===== src/rtl/uart_pkg.sv =====
// Shared UART definitions: receiver state encoding, timing helpers and parity.
package uart_pkg;

  typedef enum logic [2:0] {IDLE, START, DATA, PARITY, STOP} uart_rx_state_t;

  function automatic int cnt_width(input int cycles_per_bit);
    return (cycles_per_bit > 1) ? $clog2(cycles_per_bit) : 1;
  endfunction

  function automatic int half_bit(input int cycles_per_bit);
    return (cycles_per_bit - 1) / 2;
  endfunction

  // Zero-extension is harmless here: unused upper bits do not change the XOR.
  function automatic logic parity_of(input logic [8:0] data, input logic odd);
    return (^data) ^ odd;
  endfunction

endpackage


===== src/rtl/uart_sync_vote.sv =====
// Two-flop synchroniser for the rx pin plus a 3-sample majority vote
// (two history flops and the live synchronised value).
module uart_sync_vote (
  input  logic clk,
  input  logic rst_n,
  input  logic i_rx,
  output logic o_rx_s,
  output logic o_vote
);

  logic [1:0] r_sync;
  logic [1:0] r_hist;

  always_ff @(posedge clk or negedge rst_n) begin
    if (!rst_n) begin
      r_sync <= 2'b11;
      r_hist <= 2'b11;
    end else begin
      r_sync <= {r_sync[0], i_rx};
      r_hist <= {r_hist[0], r_sync[1]};
    end
  end

  assign o_rx_s = r_sync[1];
  assign o_vote = (r_hist[1] & r_hist[0]) |
                  (r_hist[1] & r_sync[1]) |
                  (r_hist[0] & r_sync[1]);

endmodule


===== src/rtl/uart_rx_cfg.sv =====
// Parametrised UART receiver: configurable width, optional parity, 1/2 stop
// bits, majority-voted sampling, parity and framing error flags.
module uart_rx_cfg
  import uart_pkg::*;
#(
  parameter int CYCLES_PER_BIT = 104,
  parameter int DATA_BITS      = 8,
  parameter int PARITY_EN      = 0,
  parameter int PARITY_ODD     = 0,
  parameter int STOP_BITS      = 1
) (
  input  logic                 clk,
  input  logic                 rst_n,
  input  logic                 rx,
  output logic                 done,
  output logic [DATA_BITS-1:0] out,
  output logic                 parity_err,
  output logic                 frame_err,
  output logic                 busy
);

  // state  | meaning
  // IDLE   | line idle, waiting for a low rx_s
  // START  | half-bit wait, then re-check start bit (glitch filter)
  // DATA   | one window per payload bit, LSB first
  // PARITY | one window, compare vote with expected parity
  // STOP   | STOP_BITS windows; last one issues done

  localparam int CW = cnt_width(CYCLES_PER_BIT);
  localparam int IW = $clog2(DATA_BITS + 1);
  localparam logic [CW-1:0] C_HALF = CW'(half_bit(CYCLES_PER_BIT));
  localparam logic [CW-1:0] C_LAST = CW'(CYCLES_PER_BIT - 1);
  localparam logic [IW-1:0] C_LAST_DATA = IW'(DATA_BITS - 1);
  localparam logic [IW-1:0] C_LAST_STOP = IW'(STOP_BITS - 1);
  localparam logic          C_ODD = (PARITY_ODD != 0);

  uart_rx_state_t       r_state;
  logic [CW-1:0]        r_cnt;
  logic [IW-1:0]        r_idx;
  logic [DATA_BITS-1:0] r_shift;
  logic                 r_par_bad;
  logic                 r_frm_bad;
  logic                 r_done;
  logic [DATA_BITS-1:0] r_out;
  logic                 r_perr;
  logic                 r_ferr;

  logic w_rx_s;
  logic w_vote;
  logic w_at_end;

  uart_sync_vote u_sync_vote (
    .clk    (clk),
    .rst_n  (rst_n),
    .i_rx   (rx),
    .o_rx_s (w_rx_s),
    .o_vote (w_vote)
  );

  assign w_at_end = (r_cnt == C_LAST);

  always_ff @(posedge clk or negedge rst_n) begin
    if (!rst_n) begin
      r_state   <= IDLE;
      r_cnt     <= '0;
      r_idx     <= '0;
      r_shift   <= '0;
      r_par_bad <= 1'b0;
      r_frm_bad <= 1'b0;
      r_done    <= 1'b0;
      r_out     <= '0;
      r_perr    <= 1'b0;
      r_ferr    <= 1'b0;
    end else begin
      r_done <= 1'b0;
      case (r_state)
        IDLE: begin
          r_cnt     <= '0;
          r_idx     <= '0;
          r_par_bad <= 1'b0;
          r_frm_bad <= 1'b0;
          if (!w_rx_s) r_state <= START;
        end
        START: begin
          if (r_cnt == C_HALF) begin
            r_cnt   <= '0;
            r_state <= w_rx_s ? IDLE : DATA;
          end else begin
            r_cnt <= r_cnt + CW'(1);
          end
        end
        DATA: begin
          if (w_at_end) begin
            r_cnt <= '0;
            // Shift in from the top so the first (LSB) bit ends at position 0.
            r_shift <= {w_vote, r_shift[DATA_BITS-1:1]};
            if (r_idx == C_LAST_DATA) begin
              r_idx   <= '0;
              r_state <= (PARITY_EN != 0) ? PARITY : STOP;
            end else begin
              r_idx <= r_idx + IW'(1);
            end
          end else begin
            r_cnt <= r_cnt + CW'(1);
          end
        end
        PARITY: begin
          if (w_at_end) begin
            r_cnt     <= '0;
            r_par_bad <= (w_vote != parity_of(9'(r_shift), C_ODD));
            r_state   <= STOP;
          end else begin
            r_cnt <= r_cnt + CW'(1);
          end
        end
        STOP: begin
          if (w_at_end) begin
            r_cnt <= '0;
            if (!w_vote) r_frm_bad <= 1'b1;
            if (r_idx == C_LAST_STOP) begin
              r_idx   <= '0;
              r_done  <= 1'b1;
              r_out   <= r_shift;
              r_perr  <= r_par_bad;
              r_ferr  <= r_frm_bad | ~w_vote;
              r_state <= IDLE;
            end else begin
              r_idx <= r_idx + IW'(1);
            end
          end else begin
            r_cnt <= r_cnt + CW'(1);
          end
        end
        default: r_state <= IDLE;
      endcase
    end
  end

  assign done       = r_done;
  assign out        = r_out;
  assign parity_err = r_perr;
  assign frame_err  = r_ferr;
  assign busy       = (r_state != IDLE);

endmodule

===== config.mk =====
export PLATFORM = asap7
export DESIGN_NAME = uart_rx_cfg
export DESIGN_NICKNAME = d
export VERILOG_FILES = /design/src/rtl/uart_pkg.sv /design/src/rtl/uart_sync_vote.sv /design/src/rtl/uart_rx_cfg.sv
export SDC_FILE = /design/constraint.sdc
export NUM_CORES = 1
export LEC_CHECK = 0
export BUFFER_PORTS_ARGS = -buffer_cell BUFx2_ASAP7_75t_R
export CORE_MARGIN = 1.5
export CORE_UTILIZATION = 40
export CORNER = TC
export CTS_CLUSTER_DIAMETER = 25
export DETAILED_ROUTE_END_ITERATION = 12
export PLACE_DENSITY_LB_ADDON = 0.15
export SLEW_MARGIN = 20
export SYNTH_ARGS = -nofsm -noshare
export SYNTH_HDL_FRONTEND = slang
export SYNTH_SLANG_ARGS = --single-unit

===== constraint.sdc =====
# times in ps, capacitances in fF
create_clock -name clk -period 486 [get_ports clk]
set_input_delay 72.9 -clock clk [delete_from_list [all_inputs] [get_ports clk]]
set_output_delay 72.9 -clock clk [all_outputs]
set_load 5 [all_outputs]

# == Word level (Yosys, flattened, before mapping) ==
# Cells that the tools add are included.
# classes
n_reduce_logical,15
mux,25
add_sub_neg,2
n_eq_ne,16
bitwise_logic,7
# ops
operator,n
2-to-1 mux 3 bit,7
one-hot mux 7 bit (3 select lines),1
2-to-1 mux 4 bit,4
!= test 2 bit (second input constant),8
one-hot mux 3 bit (5 select lines),1
2-to-1 mux 7 bit,2
one-hot mux 4 bit (3 select lines),1
AND reduction 3 bit,3
nonzero test 3 bit,3
XOR reduction 9 bit,1
adder 7 x 1 -> 7 bit (second input constant),1
equality test 7 x 6 -> 1 bit (second input constant),1
equality test 7 bit (second input constant),1
AND reduction 7 bit,1
equality test 3 x 2 -> 1 bit (second input constant),2
2-to-1 mux 1 bit,6
adder 4 x 1 -> 4 bit (second input constant),1
equality test 4 x 3 -> 1 bit (second input constant),1
logical NOT 4 bit,1
one-hot mux 1 bit (2 select lines),2
AND reduction 2 bit,2
nonzero test 2 bit,2
bitwise AND 1 bit,3
equality test 3 x 1 -> 1 bit (second input constant),1
7 further kinds,9
# totals
inputBits,3
regBits,39
elab_cells,77
out_inout_bits,12

# == Depth between registers and ports, before layout ==
# Gate-level depths: netlist of run 1.
# depth
depth_word,6
depth_mapped,8
mapped_depth_nobuf,5

# == Cells and area by module ==
# Synthesis of run 1 repeated with hierarchy kept, for this count alone.
# unflattened
hier_cells,219
area_unflattened_um2,31.143
# modules_own_cells
mod,seq_area_each_um2,area_each_um2,n_inst,cells_per_inst
uart_rx_cfg,13.268,29.247,1,209
uart_sync_vote,1.516,1.895,1,10

# == Worst setup path after synthesis of run 1 ==
# OpenSTA, ideal clock, no wires.
# synth_path
kind,register to register
startpoint,reg r_cnt[1]
endpoint,"reg r_out[7], in the netlist out[7]"
arrival_ps,266.1
path_buffers,2
setup_ps,18.8
required_time_ps,467.2
setup_slack_ps,201.1
synth_period_minus_slack_ps,284.9
stages_incl_launch_ff,8
path_cell_list,DFFASRHQNx1 > BUFx6f > OR3x1 > OR5x1 > BUFx6f > OR4x1 > NAND2x1 > OA21x2
# synth_between
elab_chain_cells,2
# synth_lines
item,line_no,text
start: declaration,uart_rx_cfg.sv:38,logic [CW-1:0] r_cnt;
start signal: assignment,uart_rx_cfg.sv:89,r_cnt <= r_cnt + CW'(1);
start signal: assignment,uart_rx_cfg.sv:104,r_cnt <= r_cnt + CW'(1);
start signal: assignment,uart_rx_cfg.sv:113,r_cnt <= r_cnt + CW'(1);
equality test 7 bit,uart_rx_cfg.sv:60,assign w_at_end = (r_cnt == C_LAST);
AND reduction 3 bit (no line),--,
end signal: assignment,uart_rx_cfg.sv:123,r_out <= r_shift;
end: declaration,uart_rx_cfg.sv:44,logic [DATA_BITS-1:0] r_out;
# Every way passes these cells.
# A chain may end at the register's enable or synchronous reset.

# == Final worst setup path of run 1 ==
# layout_path
startpoint,reg r_state[0]
endpoint,"reg r_ferr, in the netlist frame_err"
# layout_between
elab_chain_cells,2
# layout_lines
item,line_no,text
start: declaration,uart_rx_cfg.sv:37,uart_rx_state_t r_state;
start signal: assignment,uart_rx_cfg.sv:87,r_state <= w_rx_s ? IDLE : DATA;
start signal: assignment,uart_rx_cfg.sv:99,r_state <= (PARITY_EN != 0) ? PARITY : STOP;
equality test 3 bit,uart_rx_cfg.sv:76,case (r_state)
AND reduction 3 bit (no line),--,
end signal: assignment,uart_rx_cfg.sv:125,r_ferr <= r_frm_bad | ~w_vote;
end: declaration,uart_rx_cfg.sv:46,logic r_ferr;
# Every way passes these cells.

==> impl_metrics.json, run 1 <==
{
  "status": "complete, no violations",
  "drtAntennaViolNets": 0,
  "fin_setup_tns_ps": 0,
  "grt_max_degree": 40,
  "postCtsHoldBufs": 0,
  "arrival_ps": 377,
  "syn2layout_area_growth_pct": 12.5,
  "hold_ws_ps": 12.0,
  "die_x_um": 11.9,
  "syn_avg_cell_area_um2": 0.145,
  "rsz0062_at_grt": "false",
  "drt-total-wl_um": 499,
  "nets": 270,
  "synth_commonest_cells": "DFFASRHQNx1, INVx1, NAND2x1",
  "holdCritPathClass": "in -> reg",
  "die_y_um": 11.9,
  "dp_hpwl_um": 365,
  "grt_util_all_layers": 0.0464,
  "cp.buffers_inverters": 0,
  "die_area_um2": 141,
  "yosysSeqAreaShare": 0.469,
  "ioPinCount": 15,
  "vias": 2015,
  "dp.cells": 324,
  "drive_gt1_frac": 0.255,
  "synth_cell_types": 31,
  "synth_area_leaders": "DFFASRHQNx1, INVx1, OA21x2",
  "gp_congestion": 0.508,
  "tightest_slew_ps": 180,
  "peakVddDrop_mv": 0.832,
  "holdPathStages": 1,
  "crit_chain": "NAND2x1 -> NOR2x1 -> AND3x1 -> AND3x1 -> AOI21x1",
  "min_to": "u_sync_vote.r_sync[0]",
  "core_area_um2": 76.5,
  "cts_buffer_depth": 2,
  "final_max_slew_viol_count": 0,
  "clk_latency_ps": 54,
  "worst_setup_path_end_kind": "register",
  "cp.required_ps": 522,
  "final_cells": 331,
  "via_per_inst": 6.09,
  "first_pass_iters": 2,
  "tritoncts": "done",
  "crit_fanout": 17,
  "cp-startpoint": "r_state[0]",
  "critPathTopFamily": "simple AND/OR/NAND/NOR gates",
  "hold_viol": 0,
  "syn_inst": 217,
  "first_global_vias": 1814,
  "initial_core_util": 0.412,
  "skew_ps": 5.37,
  "slowest_stage": "DFFASRHQNx1",
  "ctsResizeCount": 0,
  "port_buffers": 14,
  "drc_errors": 0,
  "rows": 32,
  "cts_made_buffers": 5,
  "synth_most_common_cell": "DFFASRHQNx1",
  "postSynth.topFlopCell": "DFFASRHQNx1",
  "r2r_end": "frame_err",
  "drt_iter0_markers": 53,
  "rrSetupSlack_ps": 145,
  "crit_type": "reg -> reg",
  "antenna_cells": 0,
  "postCtsSetupRepairBufs": 0,
  "synth_top_area_cell": "DFFASRHQNx1",
  "clk_pin_slew_ps": 37,
  "h-tree-depth": 2,
  "cap_violations": 0,
  "min_period_over_period": 0.701,
  "synth_top_area_share": 0.469,
  "syn_area_um2": 31.5,
  "max_slew_margin": 0.436,
  "path_common_cell": "AND3x1",
  "overflow": 0,
  "p_leak_uw": 0.0277,
  "hold_path_startpoint": "rx",
  "finalSetupViolCount": 0,
  "ys_ff_latch": 39,
  "wl_per_cell_um": 1.51,
  "cts.sinks": 39,
  "worstSetupStartpointType": "register",
  "max_freq_mhz": 2940,
  "yosysWarnings": 1,
  "synthArstFlopShare": 1.00,
  "rr_startpoint": "r_state[0]",
  "r2r_cells": 5,
  "cpPeakStageDelay_ps": 104,
  "clockRootBuffer": "BUFx2",
  "power_density_nw_per_um2": 2990,
  "timing.final.crit_period_ps": 341,
  "grt_first_pass_wirelength_um": 837
}
==> layout by cell type, fill, tap and decap left out, types with 4 or more instances in the layout <==
cell type	count
DFFASRHQNx1	39
TIEHIx1	39
INVx1	35
BUFx2	19
NAND2x1	17
OA21x2	15
AND3x1	13
AO21x1	13
AOI21x1	11
XNOR2x2	9
OR2x2	8
OR3x1	6
NOR2x1	5
AND2x2	5
OR4x1	4
==> routing by layer <==
| layer | track usage | routed length, um | vias to the layer above |
|---|---|---|---|
| M6 | 0 | 0 | 0 |
| M2 | 0.111 | 222 | 1152 |
| M7 | 0 | 0 | - |
| M3 | 0.0845 | 232 | 68 |
| M1 | - | - | 781 |
| M4 | 0.0179 | 32 | 14 |
| M5 | 0.0146 | 12 | 0 |
==> sequential cells by signal, indices dropped and copies added (netlist names) <==
register	flops
r_idx	4
frame_err	1
done	1
u_sync_vote.r_hist	2
r_frm_bad	1
r_state	3
r_par_bad	1
r_shift	8
r_cnt	7
out	8
u_sync_vote.r_sync	2
parity_err	1
==> metrics by stage <==
| step | power (uW) | instance area, um2 | utilization | setup WS [ps] |
|---|---|---|---|---|
| global placement | 63.8 | 34.9 | 0.457 | 154 |
| finish | 106 | 35.5 | 0.464 | 145 |
| floorplan | 61.5 | 33.2 | - | 201 |
| CTS | 108 | 35.5 | 0.464 | 146 |
| detailed placement | 63.8 | 34.9 | 0.457 | 148 |
| global route | 111 | 35.5 | 0.464 | 134 |
==> power breakdown <==
group / leakage [uW] / internal [uW] / switching [uW]
clock network: 0.000520 / 12.4 / 32.1
logic: 0.0213 / 1.05 / 4.73
registers: 0.00583 / 55.7 / 0.236
total: 0.0277 / 69.1 / 37.1
==> kinds of logic after synthesis <==
kind of cell | count (synthesis) | share of synthesized area
adder cells (fa/ha/maj) | 1 | 0.00416
XOR/XNOR | 9 | 0.0458
AND/OR/NAND/NOR | 70 | 0.214
flip-flops | 39 | 0.469
buffers and inverters | 44 | 0.0846
AO/OA/AOI/OAI | 53 | 0.181
other | 1 | 0.00139
==> layout make-up <==
| type | instances | area [um2] |
|---|---|---|
| clock inverter | 2 | 0.160 |
| multi-input combinational | 133 | 14.0 |
| timing repair buffer | 14 | 1.02 |
| sequential | 39 | 14.8 |
| inverter | 35 | 1.53 |
| tie | 39 | 1.71 |
| tap | 64 | 1.87 |
| clock buffer | 5 | 0.365 |
| fill | 405 | 41.0 |
==> worst max path at each step <==
| stage | endpoint | slack [ps] | cells after the start |
|---|---|---|---|
| after global placement | frame_err | 154 | 5 |
| after detailed placement | frame_err | 148 | 5 |
| final | frame_err | 145 | 5 |
| after floorplan | out[7] | 201 | 7 |
| after CTS | frame_err | 146 | 5 |
| after global routing | frame_err | 134 | 5 |
(Power assumes the default switching activity.)
==> run 2: changes to the inputs <==
- clock period: 486 -> 340 ps (I/O delays scaled with it)
==> impl_metrics.json, run 2 (same netlist as run 1, synthesis figures left out) <==
{
  "status": "complete, no violations",
  "final_max_slew_viol_count": 0,
  "p_leak_uw": 0.0299,
  "worst_setup_path_end_kind": "output port",
  "core_area_um2": 76.5,
  "drtAntennaViolNets": 0,
  "crit_chain": "BUFx3 -> AND3x1 -> INVx1 -> BUFx2",
  "utilization": 0.479,
  "max_freq_mhz": 3190,
  "drt_iter0_markers": 23,
  "nets": 282,
  "tightest_slew_ps": 86.1,
  "initial_core_util": 0.412,
  "h-tree-depth": 2,
  "cp.buffers_inverters": 3,
  "first_pass_iters": 2,
  "cts.sinks": 39,
  "port_buffers": 14,
  "fill_cells": 419,
  "rrSetupSlack_ps": 27,
  "cts_made_buffers": 5,
  "rows": 32,
  "seqCellArea_um2": 14.8,
  "timing.final.crit_period_ps": 313,
  "peakVddDrop_mv": 1.56,
  "die_area_um2": 141,
  "syn2layout_area_growth_pct": 16.3,
  "min_period_over_period": 0.921,
  "clk_pin_slew_ps": 42,
  "crit_fanout": 6,
  "gp_congestion": 0.532,
  "wl_m2_um": 220,
  "ctsResizeCount": 0,
  "power_density_nw_per_um2": 4590,
  "clockRootBuffer": "BUFx2",
  "cpPeakStageDelay_ps": 88,
  "finalSetupViolCount": 0,
  "grt_first_pass_wirelength_um": 872,
  "postCtsSetupRepairBufs": 0,
  "crit_type": "reg -> out",
  "die_x_um": 11.9,
  "grt_max_degree": 28,
  "dp_hpwl_um": 376,
  "rsz0062_at_grt": "false",
  "ioPinCount": 15,
  "rr_startpoint": "r_cnt[2]",
  "holdCritPathClass": "in -> async",
  "drive_gt1_frac": 0.289,
  "overflow": 0,
  "wl_m3_um": 252,
  "arrival_ps": 262,
  "cts_buffer_depth": 2,
  "via_per_inst": 5.94,
  "r2r_end": "r_state[1]",
  "vias": 2044,
  "die_y_um": 11.9,
  "critPathTopFamily": "flip-flops",
  "first_global_vias": 1849,
  "cap_violations": 0,
  "postCtsHoldBufs": 2,
  "fin_setup_tns_ps": 0,
  "r2r_cells": 5,
  "hold_viol": 0,
  "drc_errors": 0,
  "worstSetupStartpointType": "register",
  "m4WireLength_um": 40,
  "final_cell_mix": "DFFASRHQNx1, TIEHIx1, INVx1, BUFx2, NAND2x1",
  "max_slew_margin": 0.731,
  "drt-total-wl_um": 523,
  "slowest_stage": "DFFASRHQNx1",
  "antenna_cells": 0,
  "skew_ps": 5.40,
  "clk_latency_ps": 56,
  "wl_per_cell_um": 1.52,
  "cp.required_ps": 289,
  "grt_util_all_layers": 0.0480,
  "multi_input_area_um2": 14.0,
  "tritoncts": "done"
}
## run 2: report_power, final
group | switching, uW | total, uW | internal [uW]
logic | 6.97 | 9.15 | 2.16
registers | 0.336 | 79.8 | 79.4
clock network | 51.0 | 79.3 | 28.3
## run 2: metal layers
metal  GRT usage  vias up  part of all wire
M5        0.0143        0             0.019
M1             -      806                 -
M3        0.0887       84              0.48
M4        0.0159       16             0.076
M6             0        0                 0
M2         0.117     1138              0.42
M7             0        -                 0
## run 2: worst max path at each step
stage | startpoint | endpoint | slack [ps] | cells after the start
floorplan | r_cnt[1] | out[7] | 55 | 7
global placement | r_cnt[0] | frame_err | 42 | 7
detailed placement | r_cnt[2] | out[7] | 37 | 5
CTS | r_state[0] | busy | 26 | 4
global route | r_state[0] | busy | 17 | 4
finish | r_state[0] | busy | 27 | 4
## run 2: through the flow
step	std cells	total power (uW)	cell area [um2]	hold slack [ps]	setup slack [ps]
2_1_floorplan	255	87.9	33.2	24.3	55.1
3_3_place_gp	333	91.5	35.7	49.0	42.3
3_5_place_dp	333	91.5	35.7	48.8	36.6
4_1_cts	343	169	36.6	2.90	26.2
5_1_grt	344	174	36.7	5.03	16.6
6_report	344	168	36.7	7.25	26.7
## run 2: final cells by class
cell class              instances  share of cell area
repair buffers                 26              0.0552
tie cells                      39              0.0465
well taps                      64              0.0509
flip-flops and latches         39               0.403
multi-input cells             133               0.383
clock buffers                   6              0.0147
inverters                      35              0.0417
clock inverters                 2             0.00517
